### src/rtl/imem_loader_pkg.sv
// Shared types and constants for the instruction-memory loader: FSM state
// encoding, status flag bundle and the word geometry.
package imem_loader_pkg;

    localparam int WORD_BYTES = 4;
    localparam int BYTE_IDX_W = $clog2(WORD_BYTES);

    typedef enum logic [2:0] {
        ST_IDLE   = 3'd0,
        ST_CNT_LO = 3'd1,
        ST_CNT_HI = 3'd2,
        ST_BYTE   = 3'd3,
        ST_WRITE  = 3'd4,
        ST_CHECK  = 3'd5,
        ST_DONE   = 3'd6,
        ST_ERROR  = 3'd7
    } state_e;

    typedef struct packed {
        logic busy;
        logic cpu_hold;
        logic done;
        logic error;
    } status_t;

    localparam status_t STAT_IDLE    = '{busy: 1'b0, cpu_hold: 1'b0, done: 1'b0, error: 1'b0};
    localparam status_t STAT_LOADING = '{busy: 1'b1, cpu_hold: 1'b1, done: 1'b0, error: 1'b0};
    localparam status_t STAT_DONE    = '{busy: 1'b0, cpu_hold: 1'b0, done: 1'b1, error: 1'b0};
    // A failed load keeps the CPU stalled so it never runs a corrupt image.
    localparam status_t STAT_ERROR   = '{busy: 1'b0, cpu_hold: 1'b1, done: 1'b0, error: 1'b1};

    // States in which the byte stream is being consumed.
    function automatic logic rx_open(input state_e s);
        return (s == ST_CNT_LO) || (s == ST_CNT_HI) || (s == ST_BYTE) || (s == ST_CHECK);
    endfunction

endpackage

### src/rtl/imem_loader_if.sv
// Byte-stream input and instruction-memory write port of the loader.
// The loader owns the master side; the stream source and memory form the slave side.
interface imem_loader_if #(
    parameter int unsigned ADDR_WIDTH = 32
);
    logic [7:0]            rx_data;
    logic                  rx_valid;
    logic                  rx_ready;
    logic [ADDR_WIDTH-1:0] mem_addr;
    logic [31:0]           mem_wdata;
    logic                  mem_write;
    logic                  mem_ack;

    modport master (
        input  rx_data, rx_valid, mem_ack,
        output rx_ready, mem_addr, mem_wdata, mem_write
    );

    modport slave (
        output rx_data, rx_valid, mem_ack,
        input  rx_ready, mem_addr, mem_wdata, mem_write
    );
endinterface

### src/rtl/imem_loader_word_assembler.sv
// Packs little-endian bytes into a 32-bit word; flags the byte that completes it.
// The word register is the memory write data, so it must not change outside a load.
module imem_loader_word_assembler
    import imem_loader_pkg::*;
(
    input  logic        clk,
    input  logic        reset,
    input  logic        clear,
    input  logic        load,
    input  logic [7:0]  byte_in,
    output logic [31:0] word,
    output logic        word_full
);

    logic [BYTE_IDX_W-1:0] idx_q, idx_d;
    logic [31:0]           word_q, word_d;

    // NOTE: every always_comb target gets a default before any branch; a path
    // that leaves one unassigned would infer a latch.
    always_comb begin
        idx_d  = idx_q;
        word_d = word_q;
        if (clear) begin
            idx_d = '0;
        end else if (load) begin
            word_d[{idx_q, 3'b000} +: 8] = byte_in;
            idx_d = idx_q + 1'b1;
        end
    end

    // NOTE: state registers use non-blocking assignments so every flop samples
    // its pre-edge inputs regardless of process ordering.
    always_ff @(posedge clk or negedge reset) begin
        if (!reset) begin
            idx_q  <= '0;
            word_q <= '0;
        end else begin
            idx_q  <= idx_d;
            word_q <= word_d;
        end
    end

    assign word      = word_q;
    assign word_full = load && !clear && (idx_q == BYTE_IDX_W'(WORD_BYTES - 1));

endmodule

### src/rtl/imem_loader.sv
// Instruction-memory loader: parses <count><payload><xor checksum>, writes each
// word through a write/ack port and stalls the CPU until the image verifies.
module imem_loader
    import imem_loader_pkg::*;
#(
    parameter int unsigned           ADDR_WIDTH = 32,
    parameter logic [ADDR_WIDTH-1:0] BASE_ADDR  = '0,
    parameter int unsigned           MAX_WORDS  = 256
) (
    input  logic         clk,
    input  logic         reset,
    input  logic         start,
    imem_loader_if.master bus,
    output logic         cpu_hold,
    output logic         busy,
    output logic         done,
    output logic         error,
    output logic [15:0]  words_written
);

    state_e                state_q, state_d;
    status_t               stat_q, stat_d;
    logic                  rx_ready_q, rx_ready_d;
    logic                  mem_write_q, mem_write_d;
    logic [ADDR_WIDTH-1:0] mem_addr_q, mem_addr_d;
    logic [15:0]           words_q, words_d;
    logic [15:0]           count_q, count_d;
    logic [7:0]            acc_q, acc_d;

    logic        transfer;
    logic        asm_clear;
    logic        asm_load;
    logic        word_full;
    logic [31:0] asm_word;
    logic [15:0] count_full;
    logic [15:0] words_inc;

    assign transfer   = bus.rx_valid && rx_ready_q;
    assign count_full = {bus.rx_data, count_q[7:0]};
    assign words_inc  = words_q + 16'd1;

    imem_loader_word_assembler u_word_assembler (
        .clk       (clk),
        .reset     (reset),
        .clear     (asm_clear),
        .load      (asm_load),
        .byte_in   (bus.rx_data),
        .word      (asm_word),
        .word_full (word_full)
    );

    always_comb begin
        state_d    = state_q;
        stat_d     = stat_q;
        mem_addr_d = mem_addr_q;
        words_d    = words_q;
        count_d    = count_q;
        acc_d      = acc_q;
        asm_clear  = 1'b0;
        asm_load   = 1'b0;

        unique case (state_q)
            ST_IDLE, ST_DONE, ST_ERROR: begin
                if (start) begin
                    state_d    = ST_CNT_LO;
                    stat_d     = STAT_LOADING;
                    words_d    = '0;
                    mem_addr_d = BASE_ADDR;
                    acc_d      = '0;
                    asm_clear  = 1'b1;
                end
            end

            ST_CNT_LO: begin
                if (transfer) begin
                    count_d[7:0] = bus.rx_data;
                    acc_d        = acc_q ^ bus.rx_data;
                    state_d      = ST_CNT_HI;
                end
            end

            ST_CNT_HI: begin
                if (transfer) begin
                    count_d[15:8] = bus.rx_data;
                    acc_d         = acc_q ^ bus.rx_data;
                    asm_clear     = 1'b1;
                    if (32'(count_full) > MAX_WORDS) begin
                        state_d = ST_ERROR;
                        stat_d  = STAT_ERROR;
                    end else if (count_full == 16'd0) begin
                        state_d = ST_CHECK;
                    end else begin
                        state_d = ST_BYTE;
                    end
                end
            end

            ST_BYTE: begin
                if (transfer) begin
                    asm_load = 1'b1;
                    acc_d    = acc_q ^ bus.rx_data;
                    if (word_full) state_d = ST_WRITE;
                end
            end

            // Address and data are registers untouched in this state, so they
            // stay stable for however long the memory withholds mem_ack.
            ST_WRITE: begin
                if (bus.mem_ack) begin
                    mem_addr_d = mem_addr_q + ADDR_WIDTH'(WORD_BYTES);
                    words_d    = words_inc;
                    state_d    = (words_inc == count_q) ? ST_CHECK : ST_BYTE;
                end
            end

            ST_CHECK: begin
                if (transfer) begin
                    if (bus.rx_data == acc_q) begin
                        state_d = ST_DONE;
                        stat_d  = STAT_DONE;
                    end else begin
                        state_d = ST_ERROR;
                        stat_d  = STAT_ERROR;
                    end
                end
            end

            default: state_d = ST_IDLE;
        endcase

        // Handshake outputs are registered from the next state so they are
        // glitch-free and line up with the state they belong to.
        rx_ready_d  = rx_open(state_d);
        mem_write_d = (state_d == ST_WRITE);
    end

    always_ff @(posedge clk or negedge reset) begin
        if (!reset) begin
            state_q     <= ST_IDLE;
            stat_q      <= STAT_IDLE;
            rx_ready_q  <= 1'b0;
            mem_write_q <= 1'b0;
            mem_addr_q  <= BASE_ADDR;
            words_q     <= '0;
            count_q     <= '0;
            acc_q       <= '0;
        end else begin
            state_q     <= state_d;
            stat_q      <= stat_d;
            rx_ready_q  <= rx_ready_d;
            mem_write_q <= mem_write_d;
            mem_addr_q  <= mem_addr_d;
            words_q     <= words_d;
            count_q     <= count_d;
            acc_q       <= acc_d;
        end
    end

    assign bus.rx_ready  = rx_ready_q;
    assign bus.mem_write = mem_write_q;
    assign bus.mem_addr  = mem_addr_q;
    assign bus.mem_wdata = asm_word;

    assign busy          = stat_q.busy;
    assign cpu_hold      = stat_q.cpu_hold;
    assign done          = stat_q.done;
    assign error         = stat_q.error;
    assign words_written = words_q;

endmodule

### src/flat_wrapper.sv
// flat-port wrapper written by rule: the top's interface ports become plain ports
module imem_loader_flat import imem_loader_pkg::*;
#(
    parameter int unsigned           ADDR_WIDTH = 32,
    parameter logic [ADDR_WIDTH-1:0] BASE_ADDR  = '0,
    parameter int unsigned           MAX_WORDS  = 256
)
  (clk, reset, start, cpu_hold, busy, done, error, words_written, bus_rx_data, bus_rx_valid, bus_mem_ack, bus_rx_ready, bus_mem_addr, bus_mem_wdata, bus_mem_write);
  imem_loader_if #(.ADDR_WIDTH(ADDR_WIDTH)) bus_i ();
  input  logic clk;
  input  logic reset;
  input  logic start;
  output logic cpu_hold;
  output logic busy;
  output logic done;
  output logic error;
  output logic [15:0] words_written;
  input wire logic [$bits(bus_i.rx_data)-1:0] bus_rx_data;
  input wire logic [$bits(bus_i.rx_valid)-1:0] bus_rx_valid;
  input wire logic [$bits(bus_i.mem_ack)-1:0] bus_mem_ack;
  output wire logic [$bits(bus_i.rx_ready)-1:0] bus_rx_ready;
  output wire logic [$bits(bus_i.mem_addr)-1:0] bus_mem_addr;
  output wire logic [$bits(bus_i.mem_wdata)-1:0] bus_mem_wdata;
  output wire logic [$bits(bus_i.mem_write)-1:0] bus_mem_write;
  assign bus_i.rx_data = bus_rx_data;
  assign bus_i.rx_valid = bus_rx_valid;
  assign bus_i.mem_ack = bus_mem_ack;
  assign bus_rx_ready = bus_i.rx_ready;
  assign bus_mem_addr = bus_i.mem_addr;
  assign bus_mem_wdata = bus_i.mem_wdata;
  assign bus_mem_write = bus_i.mem_write;
  imem_loader #(.ADDR_WIDTH(ADDR_WIDTH), .BASE_ADDR(BASE_ADDR), .MAX_WORDS(MAX_WORDS)) u_core (.clk(clk), .reset(reset), .start(start), .bus(bus_i), .cpu_hold(cpu_hold), .busy(busy), .done(done), .error(error), .words_written(words_written));
endmodule
### config.mk
export PLATFORM = asap7
export DESIGN_NAME = imem_loader_flat
export DESIGN_NICKNAME = d
export VERILOG_FILES = /design/src/rtl/imem_loader_pkg.sv /design/src/rtl/imem_loader_if.sv /design/src/rtl/imem_loader_word_assembler.sv /design/src/rtl/imem_loader.sv /design/src/flat_wrapper.sv
export SDC_FILE = /design/constraint.sdc
export NUM_CORES = 1
export LEC_CHECK = 0
export ABC_AREA = 1
export BUFFER_PORTS_ARGS = -buffer_cell BUFx2_ASAP7_75t_R
export CORE_MARGIN = 1.2
export CORE_UTILIZATION = 59
export CORNER = BC
export DETAILED_ROUTE_END_ITERATION = 6
export PLACE_DENSITY = 0.79
export SETUP_SLACK_MARGIN = 10.0
export SLEW_MARGIN = 30
export SYNTH_ARGS = -nofsm -noshare
export SYNTH_HDL_FRONTEND = slang
export SYNTH_HIERARCHICAL = 1
export SYNTH_MINIMUM_KEEP_SIZE = 0
export SYNTH_SLANG_ARGS = --single-unit
### constraint.sdc
# times in ps, capacitances in fF
create_clock -name clk -period 370 [get_ports clk]
set_input_delay 18.5 -clock clk [delete_from_list [all_inputs] [get_ports clk]]
set_output_delay 18.5 -clock clk [all_outputs]
set_load 0.5 [all_outputs]
==> results.py, run 1 <==
metrics = {
    "routing": {
        "ant_nets": 0,
        "routed_via_density": 6.82,
        "route.detailed.drc": 0,
        "wl_per_cell_microns": 1.99,
        "wl_m2_microns": 752,
        "drt_iter0_markers": 111,
        "first_pass_iters": 4,
        "wl_microns": 2110,
        "via_count": 7212,
        "wl_m3_microns": 1080,
        "routed.top_layer": "M5",
        "wl_m4_microns": 224,
    },
    "logic_synthesis": {
        "yosysTopAreaCell": "DFFASRHQNx1",
        "synth_cells": 722,
        "ys.flop_type": "DFFASRHQNx1",
        "ys_types": 46,
        "synth_top_area_share_pct": 41.9,
        "synthArstFlopShare_pct": 100,
        "avgSynthCellArea_sq_um": 0.142,
        "yosysSeqAreaShare_pct": 41.9,
        "synth_seq_cells": 113,
        "synth_area_leaders": "DFFASRHQNx1 42%, INVx1 5.5%, NOR2x1 5.2%",
        "ys_warn_count": 34,
        "synth_area_sq_um": 102,
    },
    "power": {
        "peakVddDrop_v": 0.00582,
        "power.switching_w": 0.000794,
        "power.density_nw_per_um2": 17300,
        "combinationalPowerShare_pct": 40.7,
        "pwr-share-seq_pct": 29.9,
        "intPower_w": 0.00133,
        "swShare_pct": 37.4,
        "pwr-share-clk_pct": 29.4,
        "p_leak_nw": 61.2,
    },
    "cts": {
        "post_cts.repair.setup_buffers": 0,
        "cts_buffers": 17,
        "worstSkewPairLatency_ps": 64,
        "clock_path_buffers": 2,
        "clock_sink_count": 113,
        "cts_tree": "built",
        "cts_max_level": 4,
        "clockRootBuffer": "BUFx4",
        "clk_pin_slew_ps": 10,
    },
    "timing": {
        "rsz0062_at_grt": "false",
        "clock.fmax_mhz": 3110,
        "relSlewSlack_pct": 57.9,
        "hold_violations": 0,
        "final_max_slew_viol_count": 0,
        "setup_viol": 0,
        "fin_crit_sh_pct": 87.0,
        "layout_min_cycle_time_ps": 322,
        "tns_ps": 0,
        "worst_hold_slack_ps": 2.59,
        "fin_skew_ps": 6.21,
        "max_slew.worst_pin.slew_ps": 135,
    },
    "layout": {
        "n_fill_cell": 846,
        "design_area_sq_um": 122,
        "drive_gt1_share_pct": 27.5,
        "syn2layout_area_growth_pct": 19.6,
        "antenna_cells": 0,
        "nNetsFinal": 962,
    },
    "setup_path": {
        "critPathRequiredTime_ps": 415,
        "arrival_ps": 367,
        "crit_path_end_kind": "flip-flop",
        "cp-start-kind": "flip-flop",
        "cp_max_fo": 23,
        "worst-setup-path-type": "flip-flop to flip-flop",
    },
    "die": {
        "die_y_microns": 15.6,
        "initial_core_util_pct": 60.2,
        "die_w_microns": 15.6,
        "coreArea_sq_um": 170,
        "io_pins": 99,
        "num_rows": 48,
        "die-area_sq_um": 242,
    },
    "grt": {
        "grt_pass1_vias": 6691,
        "grt_overflow": 0,
        "grt_pass1_wl_microns": 3390,
        "grt_max_degree": 50,
        "grt_use_total_pct": 10.8,
    },
    "min_path": {
        "hp-class": "primary input to flip-flop",
    },
    "job": {
        "cap_violations": 0,
    },
    "placed_design": {
        "gp_congestion": 0.581,
        "io_buffers": 96,
        "place_area_sq_um": 115,
        "dp_hpwl_microns": 1530,
    },
    "status": {
        "outcome": "finished clean",
    },
}
## metal layers
| metal | vias to the layer above | track usage [%] |
|---|---|---|
| M1 | 2638 | - |
| M2 | 3957 | 24.7 |
| M3 | 535 | 22.0 |
| M4 | 82 | 3.19 |
| M5 | 0 | 3.07 |
| M6 | 0 | 0 |
| M7 | - | 0 |
## what timing repair did
action,4_1_cts,5_1_grt
hold buffers,23,1
gates resized for setup,0,0
endpoints found under the hold margin,87,7
## sequential cells by signal, summed over array words and instances (netlist names)
| name | cells |
|---|---|
| u_core/acc_q | 8 |
| u_core/bus.mem_addr | 30 |
| u_core/bus.mem_write | 1 |
| u_core/bus.rx_ready | 1 |
| u_core/busy | 1 |
| u_core/count_q | 16 |
| u_core/cpu_hold | 1 |
| u_core/done | 1 |
| u_core/error | 1 |
| u_core/state_q | 3 |
| u_core/u_word_assembler/idx_q | 2 |
| u_core/u_word_assembler/word | 32 |
| u_core/words_written | 16 |
## cell usage in the layout (no fill, tap or decap), drive strengths merged
cell,synthesis,layout
AND2,11,11
AND3,39,39
AND4,3,3
AND5,3,3
AO21,34,34
AO22,19,19
AO32,4,4
AOI21,23,23
AOI211,1,1
AOI22,1,1
AOI221,1,1
BUF,29,156
DFFASRHQN,113,113
INV,139,139
NAND2,79,79
NAND3,28,28
NOR2,77,77
NOR3,17,17
OA21,9,9
OA211,5,5
OAI21,44,44
OAI22,1,1
OR2,2,2
OR3,1,1
OR4,7,7
OR5,1,1
TIEHI,2,113
TIELO,1,2
XNOR2,10,10
XOR2,18,18
## final timing paths
kind / startpoint / to / slack (ps) / cells after the start
setup reg to reg: u_core/state_q[2] / u_core/u_word_assembler/word[19] / 48 / 9
setup / recovery: u_core/state_q[2] / u_core/u_word_assembler/word[19] / 48 / 9
hold reg to reg: u_core/error / u_core/error / 39 / 1
min in group asynchronous: reset / u_core/count_q[7] / 11 / 5
max in group asynchronous: reset / u_core/count_q[4] / 303 / 5
hold / removal: bus_rx_data[2] / u_core/u_word_assembler/word[2] / 3 / 4
## cells in the mapped netlist (16+ instances only)
master,count
AND3x1,38
DFFASRHQNx1,113
NAND2x1,52
NOR3x1,17
NAND3x1,28
AO22x1,19
AO21x1,34
NOR2x2,16
BUFx2,20
OAI21x1,44
INVx1,129
XOR2x2,17
AOI21x1,23
NAND2x2,27
NOR2x1,61
## logic make-up (layout without fill, tap and decap cells)
group	after synthesis	count (layout)	synth area share, %
buf+inv	168	295	9.06
simple gates	268	268	29.0
other cells	3	115	0.128
compound gates	142	142	15.6
xor+xnor	28	28	4.40
flops	113	113	41.9
## stage by stage
| step | cells | utilization [%] | worst slack (ps) | power, W |
|---|---|---|---|---|
| after CTS | 1056 | 71.9 | 58.0 | 0.00213 |
| after floorplan | 834 | - | 34.1 | 0.00136 |
| after detailed placement | 1002 | 67.5 | 59.4 | 0.00150 |
| after global routing | 1057 | 72.0 | 39.3 | 0.00219 |
| after global placement | 1002 | 67.5 | 66.7 | 0.00148 |
| final | 1057 | 72.0 | 47.9 | 0.00212 |
## power by group through the flow
| stage | Combinational [W] | Sequential [W] | Clock, W |
|---|---|---|---|
| 2_1_floorplan | 0.000745 | 0.000616 | 0 |
| 3_3_place_gp | 0.000837 | 0.000638 | 0 |
| 3_5_place_dp | 0.000856 | 0.000640 | 0 |
| 4_1_cts | 0.000865 | 0.000634 | 0.000628 |
| 5_1_grt | 0.000904 | 0.000641 | 0.000642 |
| 6_report | 0.000864 | 0.000634 | 0.000625 |
## area by class of cell
cell class | count | area, sq um | area share [%]
Inverter | 139 | 6.50 | 5.31
Tie cell | 115 | 5.03 | 4.11
Sequential cell | 113 | 42.8 | 35.0
Tap cell | 96 | 2.80 | 2.29
Clock buffer | 31 | 5.90 | 4.82
Multi-Input combinational cell | 438 | 50.1 | 40.9
Timing Repair Buffer | 125 | 9.24 | 7.55
## worst max-delay path, stage by stage (launching register included)
cell         delay, ps
DFFASRHQNx1         58
NOR2x1              15
INVx1               14
OAI21x1             19
NAND2x2             39
NAND2x1             28
NOR2x2              37
BUFx3               47
NAND3x1             18
NAND2x2             10
Power figures use the tool's default switching activity.
==> run 2, diff against run 1 <==
- GPL_TIMING_DRIVEN: default -> 0
==> results.py, run 2 (synthesis results as in run 1) <==
metrics = {
    "status": {
        "outcome": "finished clean",
    },
    "placed_design": {
        "gp_congestion": 0.575,
        "place_area_sq_um": 118,
        "dp_hpwl_microns": 1500,
        "io_buffers": 96,
        "dp_cells": 1028,
    },
    "grt": {
        "grt_overflow": 0,
        "grt_pass1_wl_microns": 3170,
        "grt_pass1_vias": 6549,
        "grt_max_degree": 52,
        "grt_use_total_pct": 10.1,
    },
    "die": {
        "io_pins": 99,
        "die_w_microns": 15.6,
        "initial_core_util_pct": 60.2,
        "coreArea_sq_um": 170,
        "die-area_sq_um": 242,
        "die_y_microns": 15.6,
        "num_rows": 48,
    },
    "setup_path": {
        "worst-setup-path-type": "flip-flop to flip-flop",
        "reg2reg_slack_ps": 24,
        "arrival_ps": 392,
        "cp-start-kind": "flip-flop",
        "crit_path_end_kind": "flip-flop",
        "critPathRequiredTime_ps": 415,
        "reg2reg_to": "u_core/bus.rx_ready",
        "crit_path_top_delay_cell": "DFFASRHQNx1",
        "path_common_cell": "NAND2x2",
        "cp-startpoint": "u_core/state_q[1]",
        "crit_chain": "INVx1, AND3x1, NAND2x1, BUFx3, NAND2x2, INVx2, NAND2x2, BUFx6f, NOR2x1, AO21x1, OA211x2, OA21x2, NAND2x2, NAND2x2, NAND2x2",
        "ff2ff_path_depth": 15,
        "r2r_start": "u_core/state_q[1]",
        "cpPeakStageDelay_ps": 55,
        "cp_max_fo": 10,
    },
    "layout": {
        "largest_reg_flops": 32,
        "design_area_sq_um": 125,
        "n_fill_cell": 909,
        "fin_util_pct": 73.6,
        "mostFrequentLayoutCell": "BUFx2",
        "syn2layout_area_growth_pct": 22.4,
        "nNetsFinal": 989,
        "final_cell_mix": "141 x BUFx2, 129 x INVx1, 113 x DFFASRHQNx1, 113 x TIEHIx1, 61 x NOR2x1",
        "stdcell_count": 1083,
        "drive_gt1_share_pct": 29.5,
        "antenna_cells": 0,
        "multiInputGateArea_sq_um": 50.1,
        "final-seq-area_sq_um": 42.8,
    },
    "power": {
        "peakVddDrop_v": 0.00631,
        "power.density_nw_per_um2": 17000,
        "p_leak_nw": 64.5,
    },
    "cts": {
        "cts_max_level": 4,
        "post_cts.repair.setup_buffers": 0,
        "worstSkewPairLatency_ps": 61,
        "cts_tree": "built",
        "clock_path_buffers": 2,
        "clk_pin_slew_ps": 10,
        "clockRootBuffer": "BUFx4",
        "cts_buffers": 17,
        "clock_sink_count": 113,
    },
    "timing": {
        "relSlewSlack_pct": 75.6,
        "final_max_slew_viol_count": 0,
        "tns_ps": 0,
        "max_slew.worst_pin.slew_ps": 78.1,
        "layout_min_cycle_time_ps": 346,
        "setup_viol": 0,
        "fin_skew_ps": 3.61,
        "rsz0062_at_grt": "false",
        "clock.fmax_mhz": 2890,
        "hold_violations": 0,
        "fin_crit_sh_pct": 93.6,
    },
    "routing": {
        "wl_m2_microns": 731,
        "first_pass_iters": 3,
        "routed_via_density": 6.53,
        "wl_m3_microns": 989,
        "wl_per_cell_microns": 1.82,
        "wl_microns": 1970,
        "via_count": 7075,
        "route.detailed.drc": 0,
        "drt_iter0_markers": 156,
        "ant_nets": 0,
        "wl_m4_microns": 197,
    },
    "min_path": {
        "hp-start": "bus_rx_data[3]",
        "holdPathStages": 4,
        "holdPathEnd": "u_core/count_q[11]",
        "hp-class": "primary input to flip-flop",
    },
    "job": {
        "cap_violations": 0,
    },
}
## run 2: worst max path at each step
| stage | endpoint | cells after the start |
|---|---|---|
| floorplan | u_core/bus.rx_ready | 15 |
| global placement | u_core/bus.rx_ready | 15 |
| detailed placement | u_core/bus.rx_ready | 15 |
| CTS | u_core/bus.rx_ready | 15 |
| global route | u_core/bus.rx_ready | 15 |
| finish | u_core/bus.rx_ready | 15 |
## run 2: report_power, final
| part | total [W] | switching, W | internal (W) |
|---|---|---|---|
| Clock | 0.000598 | 0.000185 | 0.000413 |
| Sequential | 0.000618 | 0.0000835 | 0.000534 |
| Combinational | 0.000912 | 0.000523 | 0.000389 |
## run 2: timing repair
item	in CTS	in global routing
hold buffers	23	2
gates resized for setup	1	2
endpoints found under the setup margin	1	1
hold endpoints to repair	89	2
cloned	0	0
## run 2: area by class of cell
type                    count  share of cell area, %
repair buffers            123                   7.58
plain buffers              29                   2.25
clock buffers              29                   4.44
well taps                  96                   2.24
tie cells                 115                   4.02
inverters                 139                   5.19
flip-flops and latches    113                   34.2
multi-input cells         438                   40.0
clock inverters             1                 0.0582
## run 2: worst max-delay path, delay by kind of cell (launching register included)
kind / cells / cell delay, ps
AO/OA/AOI/OAI: 3 / 62
buffers and inverters: 4 / 76
flip-flops: 1 / 55
AND/OR/NAND/NOR: 8 / 133
## run 2: stage by stage
step	setup WS [ps]	power, W	hold WS [ps]
2_1_floorplan	34.1	0.00136	1.60
3_3_place_gp	6.72	0.00152	38.5
3_5_place_dp	5.96	0.00153	27.5
4_1_cts	11.3	0.00213	0.0307
5_1_grt	12.8	0.00220	0.641
6_report	23.6	0.00213	2.33
## run 2: metal layers
metal / part of all wire (%) / GRT usage [%]
M7: 0 / 0
M6: 0 / 0
M5: 2.6 / 2.63
M4: 10 / 2.82
M3: 50 / 20.2
M2: 37 / 23.6
